The PDK used here is IHP SG13G2 with a modified .lib file: the timing, capacitance and power values were changed, while the .lef, .gds and wire RC files are unchanged. All results below are for the modified .lib, and differ from what the original PDK gives.

===== config.mk =====
export PLATFORM = ihp-sg13g2
export DESIGN_NAME = pipe_stage_reg_flat
export DESIGN_NICKNAME = d
export VERILOG_FILES = /design/src/rtl/pipe_stage_reg_pkg.sv /design/src/rtl/pipe_stage_reg_if.sv /design/src/rtl/pipe_stage_reg_sat_counter.sv /design/src/rtl/pipe_stage_reg.sv /design/src/flat_wrapper.sv
export SDC_FILE = /design/constraint.sdc
export NUM_CORES = 1
export LEC_CHECK = 0
export BUFFER_PORTS_ARGS = -buffer_cell sg13g2_buf_4
export CAP_MARGIN = 20
export CORE_AREA = 25 25 269 272
export DETAILED_ROUTE_END_ITERATION = 12
export DIE_AREA = 0 0 294 297
export LIB_FILES = /design/modified/sg13g2_stdcell_typ_1p20V_25C.lib
export SETUP_SLACK_MARGIN = 0.1
export SYNTH_ARGS = -nofsm -noshare
export SYNTH_HDL_FRONTEND = slang
export SYNTH_SLANG_ARGS = --single-unit

===== constraint.sdc =====
create_clock -name clk -period 5.37 [get_ports clk]
set_clock_uncertainty 0.1 [all_clocks]
set_input_delay 1.3425 -clock clk [delete_from_list [all_inputs] [get_ports clk]]
set_output_delay 1.3425 -clock clk [all_outputs]
set_load 0.05 [all_outputs]

===== src/rtl/pipe_stage_reg_pkg.sv =====
// Shared pipeline-register definitions: occupancy state encodings and a
// saturating-increment helper used by performance counters.
package pipe_pkg;

  typedef enum logic [1:0] {
    PS_EMPTY = 2'd0,
    PS_FULL  = 2'd1,
    PS_SKID  = 2'd2
  } ps_state_t;

  // Returns v+1, clamped at the all-ones value of a w-bit counter.
  function automatic logic [63:0] sat_inc(input logic [63:0] v, input int unsigned w);
    logic [63:0] max_v;
    max_v = (w >= 64) ? '1 : ((64'd1 << w) - 64'd1);
    return (v >= max_v) ? max_v : v + 64'd1;
  endfunction

endpackage


===== src/rtl/pipe_stage_reg_if.sv =====
// Upstream/downstream handshake, flush/bubble control and perf counters
// for one pipeline-stage boundary.
interface pipe_stage_reg_if #(
  parameter int DATA_W = 64,
  parameter int PC_W   = 32,
  parameter int CNT_W  = 16
);
  logic              in_valid;
  logic              in_ready;
  logic [DATA_W-1:0] in_data;
  logic [PC_W-1:0]   in_pc;
  logic              out_valid;
  logic              out_ready;
  logic [DATA_W-1:0] out_data;
  logic [PC_W-1:0]   out_pc;
  logic              flush;
  logic              bubble;
  logic [CNT_W-1:0]  stall_cnt;
  logic [CNT_W-1:0]  bubble_cnt;

  modport slave (
    input  in_valid, in_data, in_pc, out_ready, flush, bubble,
    output in_ready, out_valid, out_data, out_pc, stall_cnt, bubble_cnt
  );

  modport master (
    output in_valid, in_data, in_pc, out_ready, flush, bubble,
    input  in_ready, out_valid, out_data, out_pc, stall_cnt, bubble_cnt
  );
endinterface


===== src/rtl/pipe_stage_reg_sat_counter.sv =====
// Saturating event counter; counts enabled cycles and sticks at all-ones.
module sat_counter
  import pipe_pkg::*;
#(
  parameter int CNT_W = 16
) (
  input  logic             clk,
  input  logic             rst,
  input  logic             i_en,
  output logic [CNT_W-1:0] o_cnt
);
  logic [CNT_W-1:0] r_cnt;

  always_ff @(posedge clk or posedge rst) begin
    if (rst) begin
      r_cnt <= '0;
    end else if (i_en) begin
      r_cnt <= CNT_W'(sat_inc(64'(r_cnt), CNT_W));
    end
  end

  assign o_cnt = r_cnt;
endmodule


===== src/rtl/pipe_stage_reg.sv =====
// Elastic valid/ready pipeline register carrying payload + PC, with optional
// skid entry, flush, hazard bubble and stall/bubble counters.
module pipe_stage_reg
  import pipe_pkg::*;
#(
  parameter int DATA_W        = 64,
  parameter int PC_W          = 32,
  parameter bit SKID_EN       = 1'b1,
  parameter bit CLEAR_ON_KILL = 1'b1,
  parameter int CNT_W         = 16
) (
  input logic           clk,
  input logic           rst,
  pipe_stage_reg_if.slave bus
);
  ps_state_t         r_state, w_state_next;
  logic [DATA_W-1:0] r_head_data, w_head_data_next;
  logic [PC_W-1:0]   r_head_pc, w_head_pc_next;
  logic [DATA_W-1:0] r_skid_data, w_skid_data_next;
  logic [PC_W-1:0]   r_skid_pc, w_skid_pc_next;
  logic              w_out_valid, w_in_ready, w_in_xfer, w_out_xfer;
  logic [1:0]        w_cnt_en;
  logic [CNT_W-1:0]  w_cnt [2];

  assign w_out_valid = (r_state != PS_EMPTY);

  // Skid mode takes ready from state only, cutting the out_ready -> in_ready path.
  generate
    if (SKID_EN) begin : g_rdy_skid
      assign w_in_ready = (r_state != PS_SKID) && !bus.bubble;
    end else begin : g_rdy_comb
      assign w_in_ready = (!w_out_valid || bus.out_ready) && !bus.bubble;
    end
  endgenerate

  assign w_in_xfer  = bus.in_valid && w_in_ready;
  assign w_out_xfer = w_out_valid && bus.out_ready;

  always_comb begin
    w_state_next     = r_state;
    w_head_data_next = r_head_data;
    w_head_pc_next   = r_head_pc;
    w_skid_data_next = r_skid_data;
    w_skid_pc_next   = r_skid_pc;
    if (bus.flush) begin
      w_state_next = PS_EMPTY;
      if (CLEAR_ON_KILL) begin
        w_head_data_next = '0;
        w_head_pc_next   = '0;
        w_skid_data_next = '0;
        w_skid_pc_next   = '0;
      end
    end else begin
      case (r_state)
        PS_EMPTY: begin
          if (w_in_xfer) begin
            w_state_next     = PS_FULL;
            w_head_data_next = bus.in_data;
            w_head_pc_next   = bus.in_pc;
          end
        end
        PS_FULL: begin
          if (w_in_xfer && w_out_xfer) begin
            w_head_data_next = bus.in_data;
            w_head_pc_next   = bus.in_pc;
          end else if (w_out_xfer) begin
            w_state_next = PS_EMPTY;
            if (CLEAR_ON_KILL) begin
              w_head_data_next = '0;
              w_head_pc_next   = '0;
            end
          end else if (w_in_xfer) begin
            w_state_next     = PS_SKID;
            w_skid_data_next = bus.in_data;
            w_skid_pc_next   = bus.in_pc;
          end
        end
        PS_SKID: begin
          if (w_out_xfer) begin
            w_state_next     = PS_FULL;
            w_head_data_next = r_skid_data;
            w_head_pc_next   = r_skid_pc;
            if (CLEAR_ON_KILL) begin
              w_skid_data_next = '0;
              w_skid_pc_next   = '0;
            end
          end
        end
        default: w_state_next = PS_EMPTY;
      endcase
    end
  end

  always_ff @(posedge clk or posedge rst) begin
    if (rst) begin
      r_state     <= PS_EMPTY;
      r_head_data <= '0;
      r_head_pc   <= '0;
      r_skid_data <= '0;
      r_skid_pc   <= '0;
    end else begin
      r_state     <= w_state_next;
      r_head_data <= w_head_data_next;
      r_head_pc   <= w_head_pc_next;
      r_skid_data <= w_skid_data_next;
      r_skid_pc   <= w_skid_pc_next;
    end
  end

  assign w_cnt_en[0] = w_out_valid && !bus.out_ready;
  assign w_cnt_en[1] = bus.bubble && bus.in_valid && !bus.flush;

  generate
    for (genvar gi = 0; gi < 2; gi++) begin : g_cnt
      sat_counter #(.CNT_W(CNT_W)) u_cnt (
        .clk   (clk),
        .rst   (rst),
        .i_en  (w_cnt_en[gi]),
        .o_cnt (w_cnt[gi])
      );
    end
  endgenerate

  assign bus.in_ready   = w_in_ready;
  assign bus.out_valid  = w_out_valid;
  assign bus.out_data   = r_head_data;
  assign bus.out_pc     = r_head_pc;
  assign bus.stall_cnt  = w_cnt[0];
  assign bus.bubble_cnt = w_cnt[1];
endmodule


===== src/flat_wrapper.sv =====
// flat-port wrapper written by rule: the top's interface ports become plain ports
module pipe_stage_reg_flat import pipe_pkg::*;
#(
  parameter int DATA_W        = 64,
  parameter int PC_W          = 32,
  parameter bit SKID_EN       = 1'b1,
  parameter bit CLEAR_ON_KILL = 1'b1,
  parameter int CNT_W         = 16
)
  (clk, rst, bus_in_valid, bus_in_data, bus_in_pc, bus_out_ready, bus_flush, bus_bubble, bus_in_ready, bus_out_valid, bus_out_data, bus_out_pc, bus_stall_cnt, bus_bubble_cnt);
  pipe_stage_reg_if #(.DATA_W(DATA_W), .PC_W(PC_W), .CNT_W(CNT_W)) bus_i ();
  input logic clk;
  input logic rst;
  input wire logic [$bits(bus_i.in_valid)-1:0] bus_in_valid;
  input wire logic [$bits(bus_i.in_data)-1:0] bus_in_data;
  input wire logic [$bits(bus_i.in_pc)-1:0] bus_in_pc;
  input wire logic [$bits(bus_i.out_ready)-1:0] bus_out_ready;
  input wire logic [$bits(bus_i.flush)-1:0] bus_flush;
  input wire logic [$bits(bus_i.bubble)-1:0] bus_bubble;
  output wire logic [$bits(bus_i.in_ready)-1:0] bus_in_ready;
  output wire logic [$bits(bus_i.out_valid)-1:0] bus_out_valid;
  output wire logic [$bits(bus_i.out_data)-1:0] bus_out_data;
  output wire logic [$bits(bus_i.out_pc)-1:0] bus_out_pc;
  output wire logic [$bits(bus_i.stall_cnt)-1:0] bus_stall_cnt;
  output wire logic [$bits(bus_i.bubble_cnt)-1:0] bus_bubble_cnt;
  assign bus_i.in_valid = bus_in_valid;
  assign bus_i.in_data = bus_in_data;
  assign bus_i.in_pc = bus_in_pc;
  assign bus_i.out_ready = bus_out_ready;
  assign bus_i.flush = bus_flush;
  assign bus_i.bubble = bus_bubble;
  assign bus_in_ready = bus_i.in_ready;
  assign bus_out_valid = bus_i.out_valid;
  assign bus_out_data = bus_i.out_data;
  assign bus_out_pc = bus_i.out_pc;
  assign bus_stall_cnt = bus_i.stall_cnt;
  assign bus_bubble_cnt = bus_i.bubble_cnt;
  pipe_stage_reg #(.DATA_W(DATA_W), .PC_W(PC_W), .SKID_EN(SKID_EN), .CLEAR_ON_KILL(CLEAR_ON_KILL), .CNT_W(CNT_W)) u_core (.clk(clk), .rst(rst), .bus(bus_i));
endmodule

===== ihp-sg13g2_excerpts/config.mk =====
# From ihp-sg13g2/config.mk (excerpt)
# A value set with ?= is a default, which the design's own settings replace.
export DONT_USE_CELLS += \
sg13g2_lgcp_1 \
sg13g2_sighold \
sg13g2_slgcp_1 \
sg13g2_dfrbp_2
export MIN_ROUTING_LAYER    ?= Metal2
export MAX_ROUTING_LAYER    ?= Metal5

===== ihp-sg13g2_excerpts/tech.lef =====
# From ihp-sg13g2/lef/sg13g2_tech.lef (excerpt)
LAYER Metal2
  TYPE ROUTING ;
  DIRECTION VERTICAL ;
  PITCH 0.48 ;
  WIDTH 0.20 ;
END Metal2
LAYER Metal3
  TYPE ROUTING ;
  DIRECTION HORIZONTAL ;
  PITCH 0.42 ;
  WIDTH 0.20 ;
END Metal3
LAYER Metal4
  TYPE ROUTING ;
  DIRECTION VERTICAL ;
  PITCH 0.48 ;
  WIDTH 0.20 ;
END Metal4
LAYER Metal5
  TYPE ROUTING ;
  DIRECTION HORIZONTAL ;
  PITCH 0.42 ;
  WIDTH 0.20 ;
END Metal5
# From ihp-sg13g2/lef/sg13g2_stdcell.lef (excerpt)
SITE CoreSite
  CLASS CORE ;
  SIZE 0.48 BY 3.78 ;
END CoreSite

===== ihp-sg13g2_excerpts/setRC.tcl =====
# From ihp-sg13g2/setRC.tcl (excerpt)
# Resistance in kohm and capacitance in pF, per um of wire. Final timing uses extracted values instead.
set_layer_rc -layer Metal2 -resistance 2.53519E-03 -capacitance 1.69121E-04
set_layer_rc -layer Metal3 -resistance 1.54329E-03 -capacitance 1.82832E-04
set_layer_rc -layer Metal4 -resistance 6.31424E-04 -capacitance 1.66454E-04
set_layer_rc -layer Metal5 -resistance 6.84051E-04 -capacitance 8.57431E-05
set_wire_rc -signal -resistance 2.07259E-03 -capacitance 1.73072E-04
set_wire_rc -clock -resistance 2.48603E-03 -capacitance 1.44812E-04

===== ihp-sg13g2_excerpts/modified/cells.lib =====
/* modified .lib (not the original values) */
/* Excerpt of the modified library that the flow read. Cells: for some kinds of gate, the type with
   the most instances after synthesis of run 1. Some cells of the worst setup path after synthesis
   of run 1 are included. Some of that path's arcs have their delay table, with only the index
   points near the path's slews and loads. Further tables are examples, with their first few index
   points only. Everything else is left out. */
/* /design/modified/sg13g2_stdcell_typ_1p20V_25C.lib (modified) */
library (sg13g2_stdcell_typ_1p20V_25C) {
  delay_model : table_lookup;
  capacitive_load_unit (1,pf);
  leakage_power_unit : "1pW";
  time_unit : "1ns";
  voltage_unit : "1V";
  nom_voltage : 1.2;
  power_lut_template (POWER_7x7ds1) {
    variable_1 : input_transition_time;
    variable_2 : total_output_net_capacitance;
  }
  lu_table_template (TIMING_DELAY_7x7ds1) {
    variable_1 : input_net_transition;
    variable_2 : total_output_net_capacitance;
  }
  power_lut_template (passive_POWER_7x1ds1) {
    variable_1 : input_transition_time;
  }
  cell (sg13g2_a21oi_1) {
    area : 9.072;
    cell_leakage_power : 70.9757;
    pin (Y) {
      direction : "output";
      function : "!((A1*A2)+B1)";
      timing () {
        related_pin : "A1";
        timing_sense : negative_unate;
        timing_type : combinational;
        cell_rise (TIMING_DELAY_7x7ds1) {
          index_1 ("0.0186, 0.0966");
          index_2 ("0.001, 0.0234, 0.039");
          values ( \
            "0.0370591, 0.141175, 0.212301", \
            "0.0573918, 0.166818, 0.238279" \
          );
        }
      }
    }
    pin (A1) {
      direction : "input";
      capacitance : 0.00298378;
    }
    pin (A2) {
      direction : "input";
      capacitance : 0.003019;
    }
    pin (B1) {
      direction : "input";
      capacitance : 0.00284951;
    }
  }
  cell (sg13g2_and2_1) {
    area : 9.072;
    cell_leakage_power : 96.327;
    pin (X) {
      direction : "output";
      function : "(A*B)";
      timing () {
        related_pin : "A";
        timing_sense : positive_unate;
        timing_type : combinational;
        cell_rise (TIMING_DELAY_7x7ds1) {
          index_1 ("0.0186, 0.0966, 0.174");
          index_2 ("0.001, 0.0234, 0.039");
          values ( \
            "0.0755791, 0.153993, 0.203815", \
            "0.112275, 0.191799, 0.241534", \
            "0.136357, 0.216822, 0.266815" \
          );
        }
      }
    }
    pin (A) {
      direction : "input";
      capacitance : 0.00279682;
    }
    pin (B) {
      direction : "input";
      capacitance : 0.00278973;
    }
  }
  cell (sg13g2_buf_1) {
    area : 7.2576;
    cell_leakage_power : 80.5314;
    pin (X) {
      direction : "output";
      function : "A";
      timing () {
        related_pin : "A";
        timing_sense : positive_unate;
        timing_type : combinational;
        cell_rise (TIMING_DELAY_7x7ds1) {
          index_1 ("0.0186, 0.0966, 0.174");
          index_2 ("0.001, 0.0234");
          values ( \
            "0.0347906, 0.0807205", \
            "0.058082, 0.10446", \
            "0.0726516, 0.119545" \
          );
        }
      }
    }
    pin (A) {
      direction : "input";
      capacitance : 0.00192388;
    }
  }
  cell (sg13g2_dfrbpq_1) {
    area : 48.9888;
    cell_leakage_power : 306.31;
    pin (Q) {
      direction : "output";
      function : "IQ";
      timing () {
        related_pin : "CLK";
        timing_sense : non_unate;
        timing_type : rising_edge;
        cell_rise (TIMING_DELAY_7x7ds1) {
          index_1 ("0.0186, 0.0966, 0.174");
          index_2 ("0.001, 0.0234");
          values ( \
            "0.135991, 0.192754", \
            "0.168678, 0.225941", \
            "0.19101, 0.248168" \
          );
        }
      }
    }
    pin (CLK) {
      direction : "input";
      capacitance : 0.00285277;
      internal_power () {
        rise_power (passive_POWER_7x1ds1) {
          index_1 ("0.0186, 0.0966");
          values ( \
            "0.0058548, 0.00565007" \
          );
        }
      }
    }
    pin (D) {
      direction : "input";
      capacitance : 0.00146221;
    }
    pin (RESET_B) {
      direction : "input";
      capacitance : 0.00523926;
    }
    ff (IQ,IQN) {
      clear : "RESET_B'";
      clocked_on : "CLK";
      next_state : "D";
    }
  }
  cell (sg13g2_inv_1) {
    area : 5.4432;
    cell_leakage_power : 65.5233;
    pin (Y) {
      direction : "output";
      function : "!(A)";
      timing () {
        related_pin : "A";
        timing_sense : negative_unate;
        timing_type : combinational;
        cell_rise (TIMING_DELAY_7x7ds1) {
          index_1 ("0.0186, 0.0966");
          index_2 ("0.001, 0.0234, 0.039");
          values ( \
            "0.0146009, 0.0602768, 0.0909773", \
            "0.0282817, 0.0904391, 0.122363" \
          );
        }
      }
    }
    pin (A) {
      direction : "input";
      capacitance : 0.00355564;
    }
  }
  cell (sg13g2_mux2_1) {
    area : 18.144;
    cell_leakage_power : 118.243;
    pin (X) {
      direction : "output";
      function : "(!S*A0)+(S*A1)";
      timing () {
        related_pin : "A0";
        timing_sense : positive_unate;
        timing_type : combinational;
        cell_rise (TIMING_DELAY_7x7ds1) {
          index_1 ("0.0186, 0.0966");
          index_2 ("0.001, 0.0234, 0.039");
          values ( \
            "0.0847611, 0.160528, 0.208152", \
            "0.122863, 0.198986, 0.246714" \
          );
        }
      }
      internal_power () {
        related_pin : "S";
        rise_power (POWER_7x7ds1) {
          index_1 ("0.0186, 0.0966");
          index_2 ("0.001, 0.0234, 0.039");
          values ( \
            "0.0058999, 0.00614729, 0.00616517", \
            "0.00584053, 0.00607537, 0.00611333" \
          );
        }
      }
    }
    pin (A0) {
      direction : "input";
      capacitance : 0.00239127;
    }
    pin (A1) {
      direction : "input";
      capacitance : 0.00248076;
    }
    pin (S) {
      direction : "input";
      capacitance : 0.00434327;
    }
  }
  cell (sg13g2_nand3_1) {
    area : 9.072;
    cell_leakage_power : 72.3634;
    pin (Y) {
      direction : "output";
      function : "!(A*B*C)";
      timing () {
        related_pin : "A";
        timing_sense : negative_unate;
        timing_type : combinational;
        cell_rise (TIMING_DELAY_7x7ds1) {
          index_1 ("0.0186, 0.0966");
          index_2 ("0.001, 0.0234");
          values ( \
            "0.0217758, 0.0759791", \
            "0.0419001, 0.112513" \
          );
        }
      }
      internal_power () {
        related_pin : "C";
        rise_power (POWER_7x7ds1) {
          index_1 ("0.0186, 0.0966");
          index_2 ("0.001, 0.0234");
          values ( \
            "0.00139702, 0.0014041", \
            "0.00127091, 0.00134072" \
          );
        }
      }
    }
    pin (A) {
      direction : "input";
      capacitance : 0.00282217;
    }
    pin (B) {
      direction : "input";
      capacitance : 0.0029493;
    }
    pin (C) {
      direction : "input";
      capacitance : 0.00291959;
    }
  }
  cell (sg13g2_nor2_1) {
    area : 7.2576;
    cell_leakage_power : 39.8033;
    pin (Y) {
      direction : "output";
      function : "!(A+B)";
      timing () {
        related_pin : "A";
        timing_sense : negative_unate;
        timing_type : combinational;
        cell_rise (TIMING_DELAY_7x7ds1) {
          index_1 ("0.0186, 0.0966");
          index_2 ("0.039, 0.0648, 0.108");
          values ( \
            "0.20753, 0.324594, 0.520673", \
            "0.232356, 0.349894, 0.54622" \
          );
        }
      }
    }
    pin (A) {
      direction : "input";
      capacitance : 0.00264539;
    }
    pin (B) {
      direction : "input";
      capacitance : 0.00253958;
    }
  }
  cell (sg13g2_o21ai_1) {
    area : 9.072;
    cell_leakage_power : 113.976;
    pin (Y) {
      direction : "output";
      function : "!((A1+A2)*B1)";
      timing () {
        related_pin : "A1";
        timing_sense : negative_unate;
        timing_type : combinational;
        cell_rise (TIMING_DELAY_7x7ds1) {
          index_1 ("0.0186, 0.0966");
          index_2 ("0.001, 0.0234");
          values ( \
            "0.0561469, 0.187847", \
            "0.0800926, 0.215067" \
          );
        }
      }
    }
    pin (A1) {
      direction : "input";
      capacitance : 0.00286582;
    }
    pin (A2) {
      direction : "input";
      capacitance : 0.00283951;
    }
    pin (B1) {
      direction : "input";
      capacitance : 0.00272819;
    }
  }
  cell (sg13g2_or3_1) {
    area : 12.7008;
    cell_leakage_power : 64.6192;
    pin (X) {
      direction : "output";
      function : "(A+B+C)";
      timing () {
        related_pin : "A";
        timing_sense : positive_unate;
        timing_type : combinational;
        cell_rise (TIMING_DELAY_7x7ds1) {
          index_1 ("0.0186, 0.0966, 0.174");
          index_2 ("0.001, 0.0234");
          values ( \
            "0.0800499, 0.163924", \
            "0.130748, 0.215111", \
            "0.165216, 0.250934" \
          );
        }
      }
    }
    pin (A) {
      direction : "input";
      capacitance : 0.00303525;
    }
    pin (B) {
      direction : "input";
      capacitance : 0.00295733;
    }
    pin (C) {
      direction : "input";
      capacitance : 0.0028116;
    }
  }
  cell (sg13g2_xnor2_1) {
    area : 14.5152;
    cell_leakage_power : 204.505;
    pin (Y) {
      direction : "output";
      function : "!(A^B)";
      timing () {
        related_pin : "A";
        timing_sense : non_unate;
        timing_type : combinational;
        cell_rise (TIMING_DELAY_7x7ds1) {
          index_1 ("0.0186, 0.0966");
          index_2 ("0.001, 0.0234, 0.039");
          values ( \
            "0.0440608, 0.150996, 0.223841", \
            "0.0663696, 0.177052, 0.250192" \
          );
        }
      }
    }
    pin (A) {
      direction : "input";
      capacitance : 0.00697102;
    }
    pin (B) {
      direction : "input";
      capacitance : 0.0063095;
    }
  }
}

Results with the modified .lib:
### Use of the excerpt's cells after synthesis of run 1

Instances and area:

| library cell | number | area (um2) |
|---|---|---|
| dfrbpq_1 | 226 | 11071.5 |
| nand3_1 | 204 | 1850.7 |
| mux2_1 | 199 | 3610.7 |
| o21ai_1 | 106 | 961.6 |
| and2_1 | 100 | 907.2 |
| buf_1 | 49 | 355.6 |
| a21oi_1 | 17 | 154.2 |
| nor2_1 | 12 | 87.1 |
| xnor2_1 | 10 | 145.2 |
| inv_1 | 10 | 54.4 |
| or3_1 | 2 | 25.4 |
| other types (20) | 129 | 1409.8 |
| total | 1064 | 20633.4 |

### Cell delays on the worst setup path before layout of run 1

No wires, ideal clock.

| launch | value |
|---|---|
| path type | in2out |
| input arrival | 1.3425 ns |

Arc by arc:

| library cell | arc | transitions | input transition (ns) | fanout | output load (pF) | cell delay (ns) |
|---|---|---|---|---|---|---|
| nor2_1 | A -> Y | fall -> rise | 0.0000 | 1 | 0.0500 | 0.2515 |

| end of the path | value |
|---|---|
| arrival | 1.5940 ns |
| data required time | 3.9275 ns |
| setup slack | 2.3335 ns |

Results with the modified .lib:
==> run metrics, run 1 <==
status completed; critical path endpoint category output port; RSZ-0062 raised after global routing false; Worst Path Arrival about 1.5 ns; Pins Over Slew Limit 0; post-synthesis compound-gate area fraction roughly 5.7%; Antenna Violating Nets Remaining 0; Seq/Total Area, Yosys between 50% and 60%; Reg clk slew, reported paths 0.02 ns; post-synthesis simple-gate area fraction 17.4%; H-Tree Depth 3; FF-to-FF path depth 9; WHS Path Cells 2; number of setup buffers added after CTS 0; busiest grt layer Metal2; diodes inserted 0; gpl congestion roughly 0.57; starting density of the core a little over a third; pre-CTS WS between 2 and 2.5 ns; Hold Crit Start u_core.g_cnt[0].u_cnt.o_cnt[4]; Setup TNS 0 ns; fin crit period 2.97 ns; initial antenna violation count 0; setup ws final around 2.4 ns; most used cell along the critical path buf_4; Leakage ~1600 nW; hold buffers post-CTS 0; xor/xnor share of the synthesized area less than 1%; Seq cells post-synth around 230; first-pass GRT wire length approximately 68000 um; P per Cell Area approximately 120 nW/um^2; CP Data Required Time roughly 3.9 ns; Metal3 global-route usage between 10% and 20%; First-pass DRT Iterations 6; top_reg_cell synth dfrbpq_1; fmax ~340 MHz; DP Wirelength around 37000 um; Reg-to-Reg End u_core.r_skid_data[43]; total wire length between 40000 and 50000 um; Rel. slew slack 87.9%; period utilization a little under three fifths; number of nets in the layout between 1000 and 1500; worst-path maximum fanout 4; type of the worst setup path in -> out; Metal3 wire length 22000 um; Die ar. around 87000 um^2; vias per cell roughly 6.2; GRT Metal2 Usage ~15%; mux share of post-synthesis cell area 17.5%; Total Routing Usage GR under 10%; worst slew pin tran between 0.3 and 0.4 ns; Die Span Y between 200 and 300 um; Hold Path End u_core.g_cnt[0].u_cnt.o_cnt[4]; Max-Cap Viols 0; Remaining DRCs 0; Area Overhead vs Synth 25.4%; Critical Path Source Type primary input; pin count of the biggest net entering global routing 9; IO buf count about 230; Starting DRT DRC Count ~440; Synthesis Warnings 1; final setup vio count 0; Total Power 3.16 mW; Core Footprint around 59000 um^2; Metal4 Use GR less than 1%; Clock Tree Buf Depth 3; CTS tree done; Metal4 WL around 900 um; CTS buffer count 38; maximum vdd drop about 2.4 mV; clock tree root driver cell buf_8; IO Pins between 200 and 250; most common cell after layout, fill and taps aside buf_4; commonest cells after routing, fill and taps aside 231 x buf_4, 226 x dfrbpq_1, 204 x nand3_1; Final Util 44.0%; post-CTS sizing 0; worst hold path class reg -> reg; die width between 200 and 300 um; area of the multi-input gates approximately 8500 um^2; hold_ws 0.164 ns; CP cell instances buf_4 > nor2_1 > buf_4; post-synth net total between 1000 and 1500; Crit path largest cell delay approximately 0.090 ns; vias in the first global route 9259; post-synth cell types 31; n_taps 0; R2R Setup Slk between 3 and 4 ns; share of cells above drive strength 1 20.1%; Fin. Hold Viols 0; WL/cell ~32 um; Metal2 wire length around 22000 um; Post-Synthesis Cells between 1000 and 1500; slowest stage cell on the critical path buf_4; total gr overflow 0; largest family of logic cells by synthesized area multiplexers; Fill cells 3399; Avg Inst Size Synth about 19 um^2; worst-skew pair later-pin latency ~0.18 ns; Via Count around 8700; storage element area approximately 11000 um^2; pins over their fanout limit 0; # rows 64; reg2reg start u_core.r_state[0]; clock sink total around 230; Mapped Area a little over 20000 um^2
==> worst max path at each step <==
stage                     slack [ns]  cells past startpoint       start                      end
after floorplan                 1.00                      1         rst   u_core.bus.out_data[0]
after global placement          2.38                      9  bus_bubble  u_core.bus.out_data[35]
after detailed placement        2.32                      9  bus_bubble  u_core.bus.out_data[29]
after CTS                       2.40                      3  bus_bubble             bus_in_ready
after global routing            2.39                      3  bus_bubble             bus_in_ready
final                           2.40                      3  bus_bubble             bus_in_ready
==> metal layers <==
metal,part of all wire [%],vias up
Metal2,49,3950
Metal5,0,-
Metal4,2.0,0
Metal1,-,4599
Metal3,49,104
==> registers in the layout, indices dropped and copies added, names as in the netlist <==
name / count
u_core.r_skid_data: 64
u_core.r_skid_pc: 32
u_core.g_cnt.u_cnt.o_cnt: 32
u_core.bus.out_pc: 32
u_core.r_state: 2
u_core.bus.out_data: 64
==> worst max-delay path: cells and delay by family <==
family / cells / cell delay [ns]
and+or+nand+nor: 1 / 0.05
buffers and inverters: 2 / 0.13
==> power breakdown <==
group	internal [mW]	switching (mW)
clock	0.661	0.491
combinational	0.198	0.395
sequential	1.33	0.0838
total	2.19	0.970
==> cells in the mapped netlist, types with 5 or more instances <==
cell type | number | area, um^2
and2_1 | 100 | 907
inv_1 | 10 | 54.4
mux2_1 | 199 | 3610
nand3_1 | 204 | 1850
buf_4 | 8 | 116
nand2_1 | 22 | 160
o21ai_1 | 106 | 962
a21oi_1 | 17 | 154
xnor2_1 | 10 | 145
nand2b_1 | 8 | 72.6
dfrbpq_1 | 226 | 11100
nor2_1 | 12 | 87.1
buf_2 | 42 | 381
nor4_1 | 5 | 54.4
buf_1 | 49 | 356
nand4_1 | 12 | 131
==> cell type report <==
| type | count | share of cell area [%] |
|---|---|---|
| Sequential cell | 226 | 42.8 |
| Multi-Input combinational cell | 724 | 32.9 |
| Timing Repair Buffer | 393 | 17.5 |
| Clock buffer | 42 | 6.60 |
| Inverter | 10 | 0.210 |
==> cell families after synthesis <==
family,after synthesis
compound gates,127
xor+xnor,10
buf+inv,114
flops,226
mux,199
simple gates,388
==> through the flow <==
step                      instances  instance area (um^2)
after global routing           1395                 25900
after global placement         1353                 24200
after detailed placement       1353                 24200
after floorplan                1064                 20600
final                          1395                 25900
after CTS                      1395                 25900
(Power assumes the default switching activity.)
==> run 2, diff against run 1 <==
==> constraint.sdc (replaced) <==
create_clock -name clk -period 3.1 [get_ports clk]
set_clock_uncertainty 0.1 [all_clocks]
set_input_delay 0.775 -clock clk [delete_from_list [all_inputs] [get_ports clk]]
set_output_delay 0.775 -clock clk [all_outputs]
set_load 0.05 [all_outputs]
Results with the modified .lib:
==> run 2 against run 1 <==
Flip-flop and latch count is the same. Cell area increased by 0.11%. First-iteration DRC count shrank 20%. Highest routed layer unchanged.
==> run metrics, run 2 (synthesis gave the netlist of run 1 again) <==
status completed; type of the worst setup path in -> reg; Metal3 wire length 22800 um; worst hold path class reg -> reg; fmax between 400 and 500 MHz; post-CTS sizing 0; Setup TNS 0 ns; CTS buffer count 38; H-Tree Depth 3; WL/cell 31.9 um; RSZ-0062 raised after global routing false; diodes inserted 0; Worst Path Arrival about 2.0 ns; share of cells above drive strength 1 between 20% and 30%; Metal2 wire length ~21000 um; number of setup buffers added after CTS 0; hold buffers post-CTS 0; IO Pins 232; Critical Path Source Type primary input; sw frac 30.4%; Die Span Y around 300 um; Total Routing Usage GR 6.62%; Net Switching around 1.7 mW; Clock Tree Buf Depth 3; Final Instance Area between 20000 and 30000 um^2; pins over their fanout limit 0; critical path endpoint category flip-flop; final setup vio count 0; Antenna Violating Nets Remaining 0; First-pass DRT Iterations 4; Metal4 WL 263 um; worst slew pin tran around 0.47 ns; CTS tree done; clock sink total about 230; starting density of the core roughly a third; Clock power frac between 30% and 40%; commonest cells after routing, fill and taps aside 231 x buf_4, 226 x dfrbpq_1, 204 x nand3_1; Die ar. around 87000 um^2; die width 294 um; Int Pwr 3.80 mW; period utilization 65.3%; worst-path maximum fanout 8; Leakage 1580 nW; total wire length 44500 um; maximum vdd drop ~4.6 mV; clock tree root driver cell buf_8; n_taps 0; Via Count roughly 8500; Rel. slew slack approximately four fifths; Core Footprint a little under 60000 um^2; Remaining DRCs 0; DP Area around 24000 um^2; P per Cell Area 211 nW/um^2; most common cell after layout, fill and taps aside buf_4; pin count of the biggest net entering global routing 9; Pins Over Slew Limit 0; CP Data Required Time around 3.1 ns; number of nets in the layout roughly 1500; vias per cell 6.08; first-pass GRT wire length between 60000 and 70000 um; # rows 64; gpl congestion roughly 0.57; Reg clk slew, reported paths approximately 0.020 ns; initial antenna violation count 0; Starting DRT DRC Count 350; combinational share of power a little under a fifth; IO buf count 231; Fin. Hold Viols 0; sequential power share about 45%; fin crit period between 2 and 2.5 ns; total gr overflow 0; Fill cells around 3400; DP Wirelength about 36000 um; Max-Cap Viols 0; vias in the first global route slightly above 9000; worst-skew pair later-pin latency around 0.18 ns; Area Overhead vs Synth 25.6%
[run 2: changes by cell type in the layout (fill, tap and decap cells not counted), sizes merged]
cell,previous run,this run
buf,435,438
[run 2: power by group through the flow]
stage	logic (mW)	clock network (mW)	registers [mW]
global route	1.11	2.13	2.49
finish	1.03	1.98	2.45
global placement	1.03	0	2.46
CTS	1.05	2.02	2.46
detailed placement	1.05	0	2.46
floorplan	0.380	0	2.74
[run 2: routing by layer]
layer / share of wire [%] / track usage (%)
Metal3: 51 / 12.3
Metal4: 0.59 / 0
Metal5: 0 / 0
Metal2: 48 / 14.3
[run 2: final timing paths]
check | from | end | slack, ns | cells past startpoint
min in group asynchronous | rst | u_core.r_skid_data[40] | 0.80 | 3
max in group asynchronous | rst | u_core.r_skid_data[53] | 1.51 | 7
setup reg to reg | u_core.r_state[1] | u_core.bus.out_data[18] | 1.53 | 6
hold reg to reg | u_core.g_cnt[0].u_cnt.o_cnt[4] | u_core.g_cnt[0].u_cnt.o_cnt[4] | 0.15 | 2
hold / removal | u_core.g_cnt[0].u_cnt.o_cnt[4] | u_core.g_cnt[0].u_cnt.o_cnt[4] | 0.15 | 2
setup / recovery | bus_bubble | u_core.bus.out_data[18] | 1.07 | 8
[run 2: through the flow]
stage	instances	hold WS [ns]	util [%]	worst slack [ns]	power (mW)
after floorplan	1064	0.180	-	0.649	3.12
after global placement	1356	0.139	41.1	0.906	3.50
after detailed placement	1356	0.143	41.1	0.840	3.51
after CTS	1398	0.148	44.0	1.05	5.52
after global routing	1398	0.169	44.0	0.940	5.73
final	1398	0.147	44.0	1.07	5.46
[run 2: final cells by class]
| type | count | area (um^2) | share of cell area (%) |
|---|---|---|---|
| multi-input cells | 724 | 8510 | 32.9 |
| repair buffers | 396 | 4550 | 17.6 |
| flip-flops and latches | 226 | 11100 | 42.7 |
| clock buffers | 42 | 1710 | 6.60 |
| inverters | 10 | 56.2 | 0.217 |
[run 2: worst max-delay path: stages]
cell and delay, ns:
buf_4 0.05, nand2b_1 0.10, mux2_1 0.15, o21ai_1 0.26
buf_1 0.19, buf_1 0.14, buf_1 0.14, mux2_1 0.20
==> run 3, diff against run 2 <==
==> constraint.sdc (replaced) <==
create_clock -name clk -period 1.7 [get_ports clk]
set_clock_uncertainty 0.1 [all_clocks]
set_input_delay 0.425 -clock clk [delete_from_list [all_inputs] [get_ports clk]]
set_output_delay 0.425 -clock clk [all_outputs]
set_load 0.05 [all_outputs]
Results with the modified .lib:
==> run 3 against run 2 <==
Total power increased by 83%. Largest power group unchanged. Routed wire length increased by 1.1%. Die area unchanged. Via count increased by 1.2%. Cell area increased by 0.82%. Largest cell class unchanged. Clock-buffer cell count unchanged. Sequential power increased by 82%. Critical path depth unchanged.
==> run metrics, run 3 (synthesis gave the netlist of run 1 again) <==
WHS Path Cells 2; Critical Path Source Type primary input; Metal3 wire length between 20000 and 25000 um; Max-Cap Viols 0; Metal4 WL around 250 um; Core Footprint about 59000 um^2; Setup TNS 0 ns; diodes inserted 0; DP Area ~24000 um^2; status completed; setup ws final about 0.25 ns; starting density of the core 35.0%; worst-path maximum fanout 8; worst-skew pair later-pin latency ~0.18 ns; Antenna Violating Nets Remaining 0; CP Data Required Time about 1.7 ns; critical path endpoint category flip-flop; first-pass GRT wire length about 67000 um; CTS tree done; Via Count between 8000 and 9000; family with the most delay on the worst path buffers and inverters; fmax 691 MHz; Die Span Y ~300 um; Reg-to-Reg End u_core.bus.out_data[17]; vias in the first global route 9436; total gr overflow 0; First-pass DRT Iterations 4; clock tree root driver cell buf_8; WL/cell about 32 um; R2R Setup Slk between 0.2 and 0.3 ns; Rel. slew slack approximately 90%; H-Tree Depth 3; hold buffers post-CTS 0; Worst Path Arrival between 1 and 1.5 ns; reg2reg start u_core.r_state[1]; number of setup buffers added after CTS 0; pins over their fanout limit 0; die width 294 um; CTS buffer count 38; gpl congestion 0.572; Clock Tree Buf Depth 3; post-CTS sizing 0; Leakage roughly 1600 nW; initial antenna violation count 1; Total Power about 10 mW; Hold Crit Start u_core.g_cnt[0].u_cnt.o_cnt[4]; IO Pins roughly 230; final setup vio count 0; Area Overhead vs Synth 26.6%; Pins Over Slew Limit 0; Remaining DRCs 0; Die ar. ~87000 um^2; FF-to-FF path depth 7; vias per cell between 6 and 7; Fill cells ~3400; worst hold path class reg -> reg; commonest cells after routing, fill and taps aside 231 x buf_4, 226 x dfrbpq_1, 204 x nand3_1; Fin. Hold Viols 0; WP buf/inv 4; maximum vdd drop about 5.7 mV; Metal2 wire length between 20000 and 25000 um; P per Cell Area 383 nW/um^2; # rows 64; pin count of the biggest net entering global routing 9; share of cells above drive strength 1 21.2%; n_taps 0; number of nets in the layout ~1500; Hold Path End u_core.g_cnt[0].u_cnt.o_cnt[4]; Final Instance Area 26100 um^2; clock sink total 226; IO buf count approximately 230; fin crit period 1.45 ns; most common cell after layout, fill and taps aside buf_4; pre-CTS WS about 0.048 ns; total wire length ~45000 um; Crit path largest cell delay about 0.19 ns; slowest stage cell on the critical path mux2_1; period utilization between 80 and 90%; CP cell instances buf_4 > nand2b_1 > mux2_1 > o21ai_1 > buf_2 > buf_2 > buf_1 > mux2_1; RSZ-0062 raised after global routing false; Starting DRT DRC Count 365; DP Wirelength about 37000 um; worst slew pin tran 0.279 ns; Reg clk slew, reported paths about 0.02 ns; Total Routing Usage GR between 6 and 7%; type of the worst setup path in -> reg
[run 3: cell count changes in the layout (fill, tap and decap cells not counted), sizes merged]
cell	delta
buf	+24
[run 3: worst max-delay path by stage]
stage	endpoint	slack (ns)	start	depth (start not counted)
final	u_core.bus.out_data[21]	0.25	bus_bubble	8
after global routing	u_core.bus.out_data[19]	0.15	u_core.r_state[1]	7
after CTS	u_core.bus.out_data[21]	0.26	bus_bubble	8
after detailed placement	u_core.bus.out_data[21]	0.05	bus_bubble	8
after global placement	u_core.r_skid_pc[1]	0.07	bus_bubble	7
after floorplan	u_core.bus.out_data[0]	0.29	rst	1
[run 3: metal layers]
metal | vias to the layer above | share of wire (%) | track usage (%)
Metal2 | 3871 | 50 | 14.6
Metal3 | 76 | 50 | 12.1
Metal1 | 4656 | - | -
Metal4 | 0 | 0.56 | 0
Metal5 | - | 0 | 0
[run 3: area by class of cell]
class                           instances  area, um^2  share of cell area (%)
Inverter                               10        59.9                   0.229
Sequential cell                       226       11100                    42.4
Multi-Input combinational cell        724        8510                    32.6
Timing Repair Buffer                  420        4760                    18.2
Clock buffer                           42        1710                    6.54
[run 3: per-stage QoR]
stage / util [%] / cells / hold WS, ns
after global routing: 44.4 / 1422 / 0.170
final: 44.4 / 1422 / 0.161
after CTS: 44.4 / 1422 / 0.158
after detailed placement: 41.5 / 1380 / 0.153
after floorplan: - / 1064 / 0.180
after global placement: 41.5 / 1380 / 0.154
[run 3: power by group]
part | internal [mW] | switching [mW]
clock network | 2.09 | 1.54
logic | 0.638 | 1.26
registers | 4.21 | 0.264
total | 6.93 | 3.06
[run 3: worst reg2reg max path, delay by kind of cell, from the launching register on]
kind            cells  stage delay [ns]
buf+inv             3             0.43
flops               1             0.21
mux                 1             0.12
simple gates        2             0.37
compound gates      1             0.06
